<file path="config.mk">
export PLATFORM = ihp-sg13g2
export DESIGN_NAME = bank_arbiter
export DESIGN_NICKNAME = d
export VERILOG_FILES = /design/src/rtl/bank_arb_pkg.sv /design/src/rtl/bank_arbiter.sv
export SDC_FILE = /design/constraint.sdc
export NUM_CORES = 1
export LEC_CHECK = 0
export BUFFER_PORTS_ARGS = -buffer_cell sg13g2_buf_2
export CORE_MARGIN = 22
export CORE_UTILIZATION = 50
export CTS_BUF_LIST = sg13g2_buf_4 sg13g2_buf_8
export CTS_CLUSTER_SIZE = 7
export DETAILED_ROUTE_END_ITERATION = 7
export HOLD_SLACK_MARGIN = 0.12
export PLACE_DENSITY_LB_ADDON = 0.3
export SYNTH_ARGS = -nofsm -noshare
export SYNTH_HDL_FRONTEND = slang
export SYNTH_SLANG_ARGS = --single-unit
</file>
<file path="constraint.sdc">
create_clock -name CLK -period 1.3 [get_ports CLK]
set_input_delay 0.065 -clock CLK [delete_from_list [all_inputs] [get_ports CLK]]
set_output_delay 0.065 -clock CLK [all_outputs]
set_load 0.01 [all_outputs]
</file>
<file path="src/rtl/bank_arb_pkg.sv">
// bank_arb_pkg: shared types and constants for the HIRAM bank arbiter.
//   gnt_e      - grant recorded in the previous cycle; selects which read port
//                captures MEM_DOUT in the current cycle.
//   RUN_CNT_W  - width of the consecutive-GFX-grant counter.
//   STAT_W     - width of the optional stall statistics counter.
package bank_arb_pkg;

  typedef enum logic [1:0] {
    GNT_NONE   = 2'd0,
    GNT_CPU_RD = 2'd1,
    GNT_GFX    = 2'd2
  } gnt_e;

  localparam int RUN_CNT_W = 4;
  localparam int STAT_W    = 16;

endpackage

</file>
<file path="src/rtl/bank_arbiter.sv">
// bank_arbiter: shares one single-port, synchronous-read RAM bank between the
// CPU port and the GFX scanout read port. One instance per HIRAM bank.
//
// GFX has fixed priority. A run counter limits GFX to MAX_GFX_RUN consecutive
// grants while the CPU is waiting, then forces one CPU slot. The grant is
// combinational, so an uncontested request is served in the cycle it appears
// and the port sees BUSY=0. Read data returns one cycle after the grant on
// both ports (VALID pulses in that cycle, DOUT shows the new word from that
// cycle on and holds it afterwards).
//
// Ports:
//   CLK, RSTb                 clock, synchronous active-low reset
//   CPU_ADDR/DIN/RD/WR        CPU request (held until granted); RD+WR = write
//   CPU_BUSY/DOUT/VALID       CPU stall (to memBUSY), read data, read strobe
//   GFX_ADDR/RD               GFX read request (held until granted)
//   GFX_BUSY/DOUT/VALID       GFX stall, read data, read strobe
//   MEM_ADDR/DIN/WR, MEM_DOUT RAM interface; MEM_DOUT valid 1 cycle after addr
//
// Optional build macro BANK_ARBITER_STATS_EN adds STAT_CLR (in) and
// STAT_STALLS[15:0] (out): a saturating count of CPU_BUSY cycles, cleared by
// STAT_CLR (clear wins over increment).
module bank_arbiter
  import bank_arb_pkg::*;
#(
  parameter int BITS         = 16,
  parameter int ADDRESS_BITS = 14,
  parameter int MAX_GFX_RUN  = 4
) (
  input  logic                    CLK,
  input  logic                    RSTb,
`ifdef BANK_ARBITER_STATS_EN
  input  logic                    STAT_CLR,
  output logic [STAT_W-1:0]       STAT_STALLS,
`endif
  input  logic [ADDRESS_BITS-1:0] CPU_ADDR,
  input  logic [BITS-1:0]         CPU_DIN,
  input  logic                    CPU_RD,
  input  logic                    CPU_WR,
  output logic                    CPU_BUSY,
  output logic [BITS-1:0]         CPU_DOUT,
  output logic                    CPU_VALID,
  input  logic [ADDRESS_BITS-1:0] GFX_ADDR,
  input  logic                    GFX_RD,
  output logic                    GFX_BUSY,
  output logic [BITS-1:0]         GFX_DOUT,
  output logic                    GFX_VALID,
  output logic [ADDRESS_BITS-1:0] MEM_ADDR,
  output logic [BITS-1:0]         MEM_DIN,
  output logic                    MEM_WR,
  input  logic [BITS-1:0]         MEM_DOUT
);

  localparam logic [RUN_CNT_W-1:0] RUN_LIMIT = RUN_CNT_W'(MAX_GFX_RUN);
  localparam logic [RUN_CNT_W-1:0] RUN_MAX   = '1;

  logic                    cpu_req;
  logic                    gfx_gnt;
  logic                    cpu_gnt;

  gnt_e                    last_gnt_d, last_gnt_q;
  logic [RUN_CNT_W-1:0]    run_cnt_d, run_cnt_q;
  logic [ADDRESS_BITS-1:0] mem_addr_d, mem_addr_q;
  logic [BITS-1:0]         cpu_dout_d, cpu_dout_q;
  logic [BITS-1:0]         gfx_dout_d, gfx_dout_q;

  always_comb begin
    cpu_req = CPU_RD | CPU_WR;
    // GFX wins unless the CPU has already waited through a full GFX run.
    gfx_gnt = GFX_RD && !(cpu_req && (run_cnt_q == RUN_LIMIT));
    cpu_gnt = cpu_req && !gfx_gnt;

    CPU_BUSY = cpu_req && !cpu_gnt;
    GFX_BUSY = GFX_RD && !gfx_gnt;

    // RAM side. Without a grant the address bus parks on its last value.
    mem_addr_d = mem_addr_q;
    if (gfx_gnt)      mem_addr_d = GFX_ADDR;
    else if (cpu_gnt) mem_addr_d = CPU_ADDR;
    MEM_ADDR = mem_addr_d;
    MEM_DIN  = cpu_gnt ? CPU_DIN : '0;
    MEM_WR   = cpu_gnt && CPU_WR;

    // A combined RD+WR is treated as a write, so it never produces read data.
    last_gnt_d = GNT_NONE;
    if (gfx_gnt)                 last_gnt_d = GNT_GFX;
    else if (cpu_gnt && !CPU_WR) last_gnt_d = GNT_CPU_RD;

    // Run length only counts GFX grants that actually delayed the CPU.
    run_cnt_d = run_cnt_q;
    if (cpu_gnt || !cpu_req)             run_cnt_d = '0;
    else if (gfx_gnt && run_cnt_q != RUN_MAX) run_cnt_d = run_cnt_q + 1'b1;

    // Strobes are masked in reset so a read in flight when reset hits is dropped.
    CPU_VALID = RSTb && (last_gnt_q == GNT_CPU_RD);
    GFX_VALID = RSTb && (last_gnt_q == GNT_GFX);

    // DOUT follows the RAM during the strobe cycle, then holds the captured word.
    cpu_dout_d = CPU_VALID ? MEM_DOUT : cpu_dout_q;
    gfx_dout_d = GFX_VALID ? MEM_DOUT : gfx_dout_q;
    CPU_DOUT   = cpu_dout_d;
    GFX_DOUT   = gfx_dout_d;
  end

  always_ff @(posedge CLK) begin
    if (!RSTb) begin
      last_gnt_q <= GNT_NONE;
      run_cnt_q  <= '0;
      mem_addr_q <= '0;
      cpu_dout_q <= '0;
      gfx_dout_q <= '0;
    end else begin
      last_gnt_q <= last_gnt_d;
      run_cnt_q  <= run_cnt_d;
      mem_addr_q <= mem_addr_d;
      cpu_dout_q <= cpu_dout_d;
      gfx_dout_q <= gfx_dout_d;
    end
  end

`ifdef BANK_ARBITER_STATS_EN
  logic [STAT_W-1:0] stall_cnt_d, stall_cnt_q;

  always_comb begin
    stall_cnt_d = stall_cnt_q;
    if (STAT_CLR)                             stall_cnt_d = '0;
    else if (CPU_BUSY && stall_cnt_q != '1)   stall_cnt_d = stall_cnt_q + 1'b1;
    STAT_STALLS = stall_cnt_q;
  end

  always_ff @(posedge CLK) begin
    if (!RSTb) stall_cnt_q <= '0;
    else       stall_cnt_q <= stall_cnt_d;
  end
`endif

endmodule

</file>
<file path="ihp-sg13g2_excerpts/config.mk">
# Some lines of ihp-sg13g2/config.mk
# A value set with ?= is a default, which the design's own settings replace.
export DONT_USE_CELLS += \
sg13g2_lgcp_1 \
sg13g2_sighold \
sg13g2_slgcp_1 \
sg13g2_dfrbp_2
export IO_PLACER_V ?= Metal2
export IO_PLACER_H ?= Metal3
export CORE_MARGIN ?= 17.5
export PLACE_DENSITY ?= 0.65
export MIN_ROUTING_LAYER    ?= Metal2
export MAX_ROUTING_LAYER    ?= Metal5
</file>
<file path="ihp-sg13g2_excerpts/tech.lef">
# Some lines of ihp-sg13g2/lef/sg13g2_tech.lef
LAYER Metal1
  TYPE ROUTING ;
  DIRECTION HORIZONTAL ;
  PITCH 0.42 ;
  WIDTH 0.16 ;
END Metal1
LAYER Metal2
  TYPE ROUTING ;
  DIRECTION VERTICAL ;
  PITCH 0.48 ;
  WIDTH 0.20 ;
END Metal2
LAYER Metal3
  TYPE ROUTING ;
  DIRECTION HORIZONTAL ;
  PITCH 0.42 ;
  WIDTH 0.20 ;
END Metal3
LAYER Metal4
  TYPE ROUTING ;
  DIRECTION VERTICAL ;
  PITCH 0.48 ;
  WIDTH 0.20 ;
END Metal4
LAYER Metal5
  TYPE ROUTING ;
  DIRECTION HORIZONTAL ;
  PITCH 0.42 ;
  WIDTH 0.20 ;
END Metal5
# Some lines of ihp-sg13g2/lef/sg13g2_stdcell.lef
SITE CoreSite
  CLASS CORE ;
  SIZE 0.48 BY 3.78 ;
END CoreSite
</file>
<file path="ihp-sg13g2_excerpts/setRC.tcl">
# Some lines of ihp-sg13g2/setRC.tcl
# kohm/um and pF/um, for estimates until the routed wires are extracted.
set_layer_rc -layer Metal2 -resistance 2.53519E-03 -capacitance 1.69121E-04
set_layer_rc -layer Metal3 -resistance 1.54329E-03 -capacitance 1.82832E-04
set_layer_rc -layer Metal4 -resistance 6.31424E-04 -capacitance 1.66454E-04
set_layer_rc -layer Metal5 -resistance 6.84051E-04 -capacitance 8.57431E-05
set_wire_rc -signal -resistance 2.07259E-03 -capacitance 1.73072E-04
set_wire_rc -clock -resistance 2.48603E-03 -capacitance 1.44812E-04
</file>
<file path="ihp-sg13g2_excerpts/cells.lib">
/* Excerpt of the cell library that the flow read, with its values unchanged. Cells: for some kinds
   of gate, the type with the most instances after synthesis (run 1). It also covers part of the
   worst setup path after synthesis (run 1). Delay tables are given for some arcs of that path, cut
   to the rows and columns near its slews and loads. Of an arc's conditions, only those that set its
   delay on the path are kept. Everything else is left out. */
/* ihp-sg13g2/lib/sg13g2_stdcell_typ_1p20V_25C.lib */
library (sg13g2_stdcell_typ_1p20V_25C) {
  delay_model : table_lookup;
  capacitive_load_unit (1,pf);
  leakage_power_unit : "1pW";
  time_unit : "1ns";
  voltage_unit : "1V";
  input_threshold_pct_fall : 50;
  input_threshold_pct_rise : 50;
  nom_temperature : 25;
  nom_voltage : 1.2;
  output_threshold_pct_fall : 50;
  output_threshold_pct_rise : 50;
  slew_lower_threshold_pct_fall : 20;
  slew_lower_threshold_pct_rise : 20;
  slew_upper_threshold_pct_fall : 80;
  slew_upper_threshold_pct_rise : 80;
  operating_conditions (sg13g2_stdcell_typ_1p20V_25C) {
    process : 1;
    temperature : 25;
    voltage : 1.2;
  }
  lu_table_template (TIMING_DELAY_7x7ds1) {
    variable_1 : input_net_transition;
    variable_2 : total_output_net_capacitance;
  }
  cell (sg13g2_a221oi_1) {
    area : 14.5152;
    pin (Y) {
      direction : "output";
      function : "!((A1*A2)+(B1*B2)+C1)";
      timing () {
        related_pin : "A1";
        timing_sense : negative_unate;
        timing_type : combinational;
        when : "(A2 * B1 * !B2 * !C1)";
        cell_rise (TIMING_DELAY_7x7ds1) {
          index_1 ("0.0186, 0.0966");
          index_2 ("0.001, 0.0234");
          values ( \
            "0.10679, 0.30735", \
            "0.135137, 0.3378" \
          );
        }
      }
    }
    pin (A1) {
      direction : "input";
      capacitance : 0.00296655;
    }
    pin (A2) {
      direction : "input";
      capacitance : 0.00300247;
    }
    pin (B1) {
      direction : "input";
      capacitance : 0.00292453;
    }
    pin (B2) {
      direction : "input";
      capacitance : 0.00302059;
    }
    pin (C1) {
      direction : "input";
      capacitance : 0.0028559;
    }
  }
  cell (sg13g2_and2_1) {
    area : 9.072;
    cell_leakage_power : 137.61;
    pin (X) {
      direction : "output";
      function : "(A*B)";
      timing () {
        related_pin : "B";
        timing_sense : positive_unate;
        timing_type : combinational;
        cell_rise (TIMING_DELAY_7x7ds1) {
          index_1 ("0.0966, 0.174, 0.3294, 0.6408");
          index_2 ("0.001, 0.0234");
          values ( \
            "0.101782, 0.171414", \
            "0.12286, 0.19369", \
            "0.153264, 0.226618", \
            "0.194895, 0.275986" \
          );
        }
      }
    }
    pin (A) {
      direction : "input";
      capacitance : 0.00254256;
    }
    pin (B) {
      direction : "input";
      capacitance : 0.00253612;
    }
  }
  cell (sg13g2_buf_4) {
    area : 14.5152;
    pin (X) {
      direction : "output";
      function : "A";
      timing () {
        related_pin : "A";
        timing_sense : positive_unate;
        timing_type : combinational;
        cell_rise (TIMING_DELAY_7x7ds1) {
          index_1 ("0.0186, 0.0966");
          index_2 ("0.001, 0.0936");
          values ( \
            "0.0708627, 0.146472", \
            "0.112562, 0.189354" \
          );
        }
        cell_fall (TIMING_DELAY_7x7ds1) {
          index_1 ("0.0186, 0.0966, 0.174");
          index_2 ("0.001, 0.0936");
          values ( \
            "0.0624446, 0.126646", \
            "0.0998451, 0.165055", \
            "0.124525, 0.191821" \
          );
        }
      }
    }
    pin (A) {
      direction : "input";
      capacitance : 0.00370215;
    }
  }
  cell (sg13g2_dfrbpq_1) {
    area : 48.9888;
    cell_leakage_power : 510.516;
    pin (Q) {
      direction : "output";
      function : "IQ";
    }
    pin (CLK) {
      direction : "input";
      capacitance : 0.00276968;
    }
    pin (D) {
      direction : "input";
      capacitance : 0.00141962;
    }
    pin (RESET_B) {
      direction : "input";
      capacitance : 0.00508666;
    }
    ff (IQ,IQN) {
      clear : "RESET_B'";
      clocked_on : "CLK";
      next_state : "D";
    }
  }
  cell (sg13g2_nand4_1) {
    area : 10.8864;
    pin (Y) {
      direction : "output";
      function : "!(A*B*C*D)";
      timing () {
        related_pin : "C";
        timing_sense : negative_unate;
        timing_type : combinational;
        cell_fall (TIMING_DELAY_7x7ds1) {
          index_1 ("0.0186, 0.0966");
          index_2 ("0.001, 0.0234");
          values ( \
            "0.0791897, 0.257114", \
            "0.10484, 0.287102" \
          );
        }
      }
    }
    pin (A) {
      direction : "input";
      capacitance : 0.00287103;
    }
    pin (B) {
      direction : "input";
      capacitance : 0.00301034;
    }
    pin (C) {
      direction : "input";
      capacitance : 0.00302907;
    }
    pin (D) {
      direction : "input";
      capacitance : 0.00299934;
    }
  }
  cell (sg13g2_nor2_1) {
    area : 7.2576;
    cell_leakage_power : 82.9235;
    pin (Y) {
      direction : "output";
      function : "!(A+B)";
    }
    pin (A) {
      direction : "input";
      capacitance : 0.00304068;
    }
    pin (B) {
      direction : "input";
      capacitance : 0.00291906;
    }
  }
  cell (sg13g2_or2_1) {
    area : 9.072;
    pin (X) {
      direction : "output";
      function : "(A+B)";
      timing () {
        related_pin : "A";
        timing_sense : positive_unate;
        timing_type : combinational;
        cell_rise (TIMING_DELAY_7x7ds1) {
          index_1 ("0.0186, 0.0966, 0.174");
          index_2 ("0.001, 0.0234");
          values ( \
            "0.0563667, 0.122341", \
            "0.0935304, 0.160028", \
            "0.117497, 0.184864" \
          );
        }
      }
    }
    pin (A) {
      direction : "input";
      capacitance : 0.00246875;
    }
    pin (B) {
      direction : "input";
      capacitance : 0.00229712;
    }
  }
}
</file>
# == The excerpt's cells in the synthesized netlist (run 1) ==
# synth_cells_by_type
cell_type,n,total_area_um2
and2_1,64,580.6
dfrbpq_1,52,2547.4
nor2_1,45,326.6
a221oi_1,14,203.2
buf_4,2,29.0
nand4_1,2,21.8
or2_1,1,9.1
types not in the excerpt (18),108,1360.8
total,288,5078.5

# == Worst setup path after synthesis (run 1), arc by arc ==
# Ideal clock, no wire load.
# synth_launch
path_kind,input port to flip-flop
port_arrival_ns,0.0650
# synth_path_arcs
cell_type,arc,edge_in_out,input_transition_ns,fanout,load_cap_pF,arc_delay_ns
buf_8,A -> X,rise -> rise,0.0000,9,0.0284,0.0576
or2_1,A -> X,rise -> rise,0.0268,1,0.0039,0.0687
buf_4,A -> X,rise -> rise,0.0270,7,0.0190,0.0901
nand4_1,C -> Y,rise -> fall,0.0365,1,0.0036,0.1054
buf_4,A -> X,fall -> fall,0.0834,10,0.0384,0.1198
buf_8,A -> X,fall -> fall,0.0452,10,0.0290,0.0856
a221oi_1,A1 -> Y,fall -> rise,0.0272,2,0.0126,0.2138
and2_1,B -> X,rise -> rise,0.2261,1,0.0014,0.1344
# synth_capture
arrival_time_ns,0.9403
required_ns,1.1824
slack_ns,0.2421

==> metrics.txt, run 1 <==
Metal2 Use GR=22.4%; startpoint types=flop; full die area=21000 um^2; main flop type after synthesis=dfrbpq_1; clock buffer count from CTS=9; Non-Filler Instances=524; Synth area leader=dfrbpq_1; CP Data Required Time=1240 ps; pwr dens=456 nW/um^2; worst slew pin tran=251 ps; Final ANT Viol Nets=0; top cell type's share of synthesized area=50.2%; WS Path Type=flop to primary output; CTS sink cnt=52; Metal4 Usage GRT=0%; antenna violations before repair=0; Worst-path clk slew=50 ps; I/O Buffers=131; headroom to the max-slew limit=90.0%; clk buf depth=2; Gate Count Post-Synth=288; I/O pins=132; DRC violations left=0; htree depth=3; pins over their fanout limit=0; Max Slew Vio Count=0; Std-Cell Rows=26; RSZ-0062 raised after global routing=yes; fraction of layout cells with a size suffix above 1=29.6%; global routing usage on Metal3=11.3%; tap cells=0; Tot GR Track Use=8.08%; simple logic cell fraction of the synthesized area=24.1%; Post-DP HPWL=9980 um; largest family of logic cells by synthesized area=simple AND/OR/NAND/NOR gates; Synth cell types=25; TritonRoute pass-1 iters=4; Final Hold Fails=0; first-pass GRT wire length=18800 um; drt total wl=12800 um; gp weighted congestion=0.582; post-synthesis average cell area=17.6 um^2; vias in the first global route=approximately 2700; CTS tree=built; Vias/cell=5.15; # placed instances=475; Compound-Gate Fraction of Synth Area=around 8.5%; Final Skew=5.76 ps; mux share of post-synthesis cell area=11.4%; sequential share of the synthesized area=between 50% and 60%; Core Area=9860 um^2; wire per inst=24.3 um; Post-Route Utilization=between 70 and 80%; Root Buffer=buf_4; CP max FO=8; XOR/XNOR share of the synthesized area=0%; # diodes=0; commonest cells in the netlist=and2_1, dfrbpq_1, nor2_1; via count=~2700; Initial Util=51.5%; Ys Warns=1; worst hold path type=primary input to flop; most common cell in the netlist=and2_1; CP Data Arrival Time=between 1000 and 1500 ps; #FFs+latches synth=52; Die Y-Extent=145 um; Worst-Skew Late Latency=~230 ps; initial detailed-routing violation count=193; status=finished with violations; max-cap violations=0; Synth area leaders=dfrbpq_1, and2_1, mux2_1; Die Wd=~140 um; largest net degree at the start of global routing=9; Final min period=1310 ps; Area Growth Syn to Fin=43.1%; Synth Cell Area=5080 um^2; layout net count=587; Critical R2R Launch=run_cnt_q[1]; GR peak layer=Metal2; post-route clock period utilization=101%; peak supply drop=0.00427 V; Setup-failing EPs final=1; Hold Startpoint=GFX_ADDR[8]; fmax=between 0.7 and 0.8 GHz; CP startpoint=run_cnt_q[1]; Leakage=0.215 uW; post-route worst setup slack=-13.9 ps; failing checks=setup timing; GRT overflow=0; CP Capture Type=primary output
## cells in the final DEF (no fill, tap or decap)
cell type and instances:
a21o_1 14, a21oi_1 4, a21oi_2 1, a221oi_1 14, and2_1 64, and3_1 2, buf_1 38, buf_2 135
buf_4 12, buf_8 1, dfrbpq_1 49, dfrbpq_2 3, dlygate4sd3_1 22, inv_1 7, inv_2 1, mux2_1 32
nand2_1 2, nand3_1 2, nand3b_1 2, nand4_1 2, nor2_1 45, nor2_2 2, nor2b_1 1, nor3_1 2
nor4_1 14, or2_1 1, tiehi 52
## registers in the layout, indices dropped and copies added, names as in the netlist
register,flops
mem_addr_q,14
last_gnt_q,2
cpu_dout_q,16
run_cnt_q,4
gfx_dout_q,16
## repair_timing
| action | in CTS | in global routing |
|---|---|---|
| resized for setup | 4 | 5 |
| pin swaps | 2 | 9 |
| hold buffers | 19 | 3 |
| setup endpoints to repair | 23 | 37 |
| setup buffers | 2 | 12 |
| hold endpoints to repair | 27 | 4 |
## final timing paths
kind | endpoint | slack (ps) | depth (start not counted)
setup / recovery | MEM_DIN[8] | -10 | 7
hold / removal | mem_addr_q[8] | 140 | 4
setup reg to reg | mem_addr_q[5] | 130 | 7
hold reg to reg | run_cnt_q[2] | 330 | 2
## through the flow
step                      power, uW  instance area [um^2]  TNS (ps)  hold slack (ps)  worst slack (ps)
final                          3310                  7270     -13.9              136             -13.9
after global routing           3450                  7270     -1780              125              -102
after CTS                      3330                  7120         0              121              7.06
after detailed placement       2680                  6630         0              327               148
after global placement         2670                  6630         0              317               180
after floorplan                2490                  5450         0              201               242
## per-layer routing
metal | part of all wire, % | routed length (um)
Metal2 | 57 | 7330
Metal3 | 40 | 5060
Metal4 | 2.8 | 359
Metal5 | 0 | 0
## where the power goes
part	switching, uW	total, uW	internal (uW)
clock network	338	603	265
logic	223	473	250
registers	11.9	2240	2230
total	572	3310	2740
## critical path, stage by stage, from the launching register on
cell,delay (ps)
dfrbpq_2,210
nor2_2,80
nand4_1,160
buf_2,140
a21oi_2,100
buf_2,140
and2_1,120
buf_2,90
## cell families (layout without fill, tap and decap cells)
family / count (synthesis) / after routing
buffers and inverters: 31 / 216
multiplexers: 32 / 32
flip-flops: 52 / 52
AND/OR/NAND/NOR: 139 / 139
AO/OA/AOI/OAI: 33 / 33
other: 1 / 52
## area by class of cell
type / instances / area (um^2)
Clock buffer: 9 / 131
Clock inverter: 4 / 21.8
Fill cell: 442 / 2590
Inverter: 4 / 23.6
Multi-Input combinational cell: 204 / 2240
Sequential cell: 52 / 2550
Tie cell: 52 / 377
Timing Repair Buffer: 199 / 1930
(Power assumes the default switching activity.)
==> run 2: changes to the inputs <==
- CELL_PAD_IN_SITES_DETAIL_PLACEMENT: default -> 0
- CELL_PAD_IN_SITES_GLOBAL_PLACEMENT: default -> 1
- CORE_UTILIZATION: 50 -> 39
==> metrics.txt, run 2 (synthesis gave the netlist of run 1 again) <==
clk buf depth=2 (unchanged); status=completed; startpoint types=flop; vias in the first global route=2786 (+4.2%); RSZ-0062 raised after global routing=yes; commonest non-fill, non-tap cells in the layout=buf_2, and2_1, tiehi; Hold Startpoint=GFX_ADDR[7]; hold endpoint=mem_addr_q[7]; R2R depth=8 (+1); layout net count=584 (-0.51%); tap cells=0 (unchanged); Tot GR Track Use=6.89% (-1.2 points); Slowest cell on crit path=dfrbpq_2; CTS sink cnt=52 (unchanged); fraction of layout cells with a size suffix above 1=29.9% (+0.36 points); Hold Path Stages=4 (unchanged); biggest registers after layout=cpu_dout_q: 16 flops, gfx_dout_q: 16 flops, mem_addr_q: 14 flops; DRC violations left=0 (unchanged); pins over their fanout limit=0 (unchanged); post-route design area=7250 um^2 (-0.30%); full die area=25000 um^2 (+19%); Final Skew=3.84 ps (-1.93 ps); Setup WS pre-CTS=93.0 ps (-55.3 ps); I/O pins=132 (unchanged); CP Data Required Time=1240 ps (about the same); final hold slack=134 ps (-1.89 ps); wire per inst=24.3 um (about the same); clock buffer count from CTS=9 (unchanged); drt total wl=12700 um (-0.57%); Die Wd=158 um (+9.2%); CP max FO=8 (unchanged); via count=2582 (-4.3%); Non-Filler Instances=521 (-0.57%); setup TNS=0 ps (+13.9 ps); Core Area=12900 um^2 (+31%); worst path cell trace=nor2_2, nand4_1, buf_2, a21oi_2, buf_4, and2_1, buf_2; Critical R2R Launch=run_cnt_q[1]; TritonRoute pass-1 iters=4 (unchanged); Std-Cell Rows=30 (+15%); headroom to the max-slew limit=91.3% (+1.3 points); max-cap violations=0 (unchanged); post-route worst setup slack=42.9 ps (+56.9 ps); Placed Area=6640 um^2 (+0.19%); Worst path max stage delay=200 ps (about the same); CTS tree=built; Worst-Skew Late Latency=230 ps (about the same); most common cell after layout, fill and taps aside=buf_2; Die Y-Extent=158 um (+9.2%); Area Growth Syn to Fin=42.7%; Worst-path clk slew=50 ps (about the same); GRT overflow=0 (unchanged); Root Buffer=buf_4; CP Capture Type=primary output; # placed instances=475 (unchanged); # diodes=0 (unchanged); r2r setup slk=140 ps (about the same); largest net degree at the start of global routing=9 (unchanged); antenna violations before repair=0 (unchanged); Vias/cell=4.96 (-3.8%); R2R Path End=mem_addr_q[11]; first-pass GRT wire length=19000 um (+0.96%); worst slew pin tran=217 ps (-33.7 ps); FILL cells=731 (+65%); gp weighted congestion=0.612 (+5.2%); I/O Buffers=131 (unchanged); Final ANT Viol Nets=0 (unchanged); initial detailed-routing violation count=112 (-42%); Leakage=0.395 uW (+84%); most used cell, CP=buf_2; Max Slew Vio Count=0 (unchanged); Final min period=1260 ps (-56.9 ps); CP Data Arrival Time=1190 ps (-60 ps); fmax=0.796 GHz (+4.5%); htree depth=3 (unchanged); Setup-failing EPs final=0 (-1); Final Hold Fails=0 (unchanged); WS Path Type=flop to primary output; worst hold path type=primary input to flop; peak supply drop=0.00375 V (-12%); pwr dens=456 nW/um^2 (about the same); Initial Util=39.4% (-12 points); post-route clock period utilization=96.7% (-4.4 points); Post-DP HPWL=10100 um (+1.4%)
run 2: stage by stage:
stage | total power [uW] | utilization (%)
floorplan | 2490 | -
global placement | 2680 | 51.5
detailed placement | 2690 | 51.5
CTS | 3310 | 54.7
global route | 3440 | 56.2
finish | 3300 | 56.2
run 2: worst max-delay path, delay by kind of cell (launching register included):
kind                   cells  cell delay, ps
AOI/OAI and AO/OA          1             100
DFF                        1             200
buffers and inverters      3             370
and+or+nand+nor            3             300
run 2: routing by layer:
| layer | global-route usage [%] | wire length, um |
|---|---|---|
| Metal4 | 0 | 75 |
| Metal5 | 0 | 0 |
| Metal2 | 16.9 | 6780 |
| Metal3 | 11.3 | 5830 |
run 2: cell type report:
cell class,instances,area (um^2),share of cell area [%]
tie,52,377,5.21
clock inverter,4,21.8,0.300
sequential,52,2550,35.2
multi-input combinational,204,2240,30.9
timing repair buffer,196,1900,26.3
clock buffer,9,131,1.80
inverter,4,23.6,0.325
run 2: power breakdown:
| group | internal (uW) | switching, uW |
|---|---|---|
| Clock | 264 | 332 |
| Sequential | 2230 | 12.0 |
| Combinational | 247 | 220 |
| Total | 2740 | 563 |
run 2: worst max-delay path by stage:
stage	from	end	depth (start not counted)
2_1_floorplan	CPU_WR	mem_addr_q[10]	8
3_3_place_gp	CPU_WR	mem_addr_q[7]	7
3_5_place_dp	CPU_WR	mem_addr_q[11]	7
4_1_cts	run_cnt_q[0]	MEM_ADDR[11]	6
5_1_grt	run_cnt_q[1]	MEM_ADDR[7]	6
6_report	run_cnt_q[1]	MEM_DIN[6]	7
run 2: timing repair:
action / CTS / global route
setup buffers: 4 / 11
setup endpoints to repair: 29 / 46
hold endpoints to repair: 25 / 5
hold buffers: 14 / 5
resized for setup: 6 / 6
pin swaps: 3 / 9
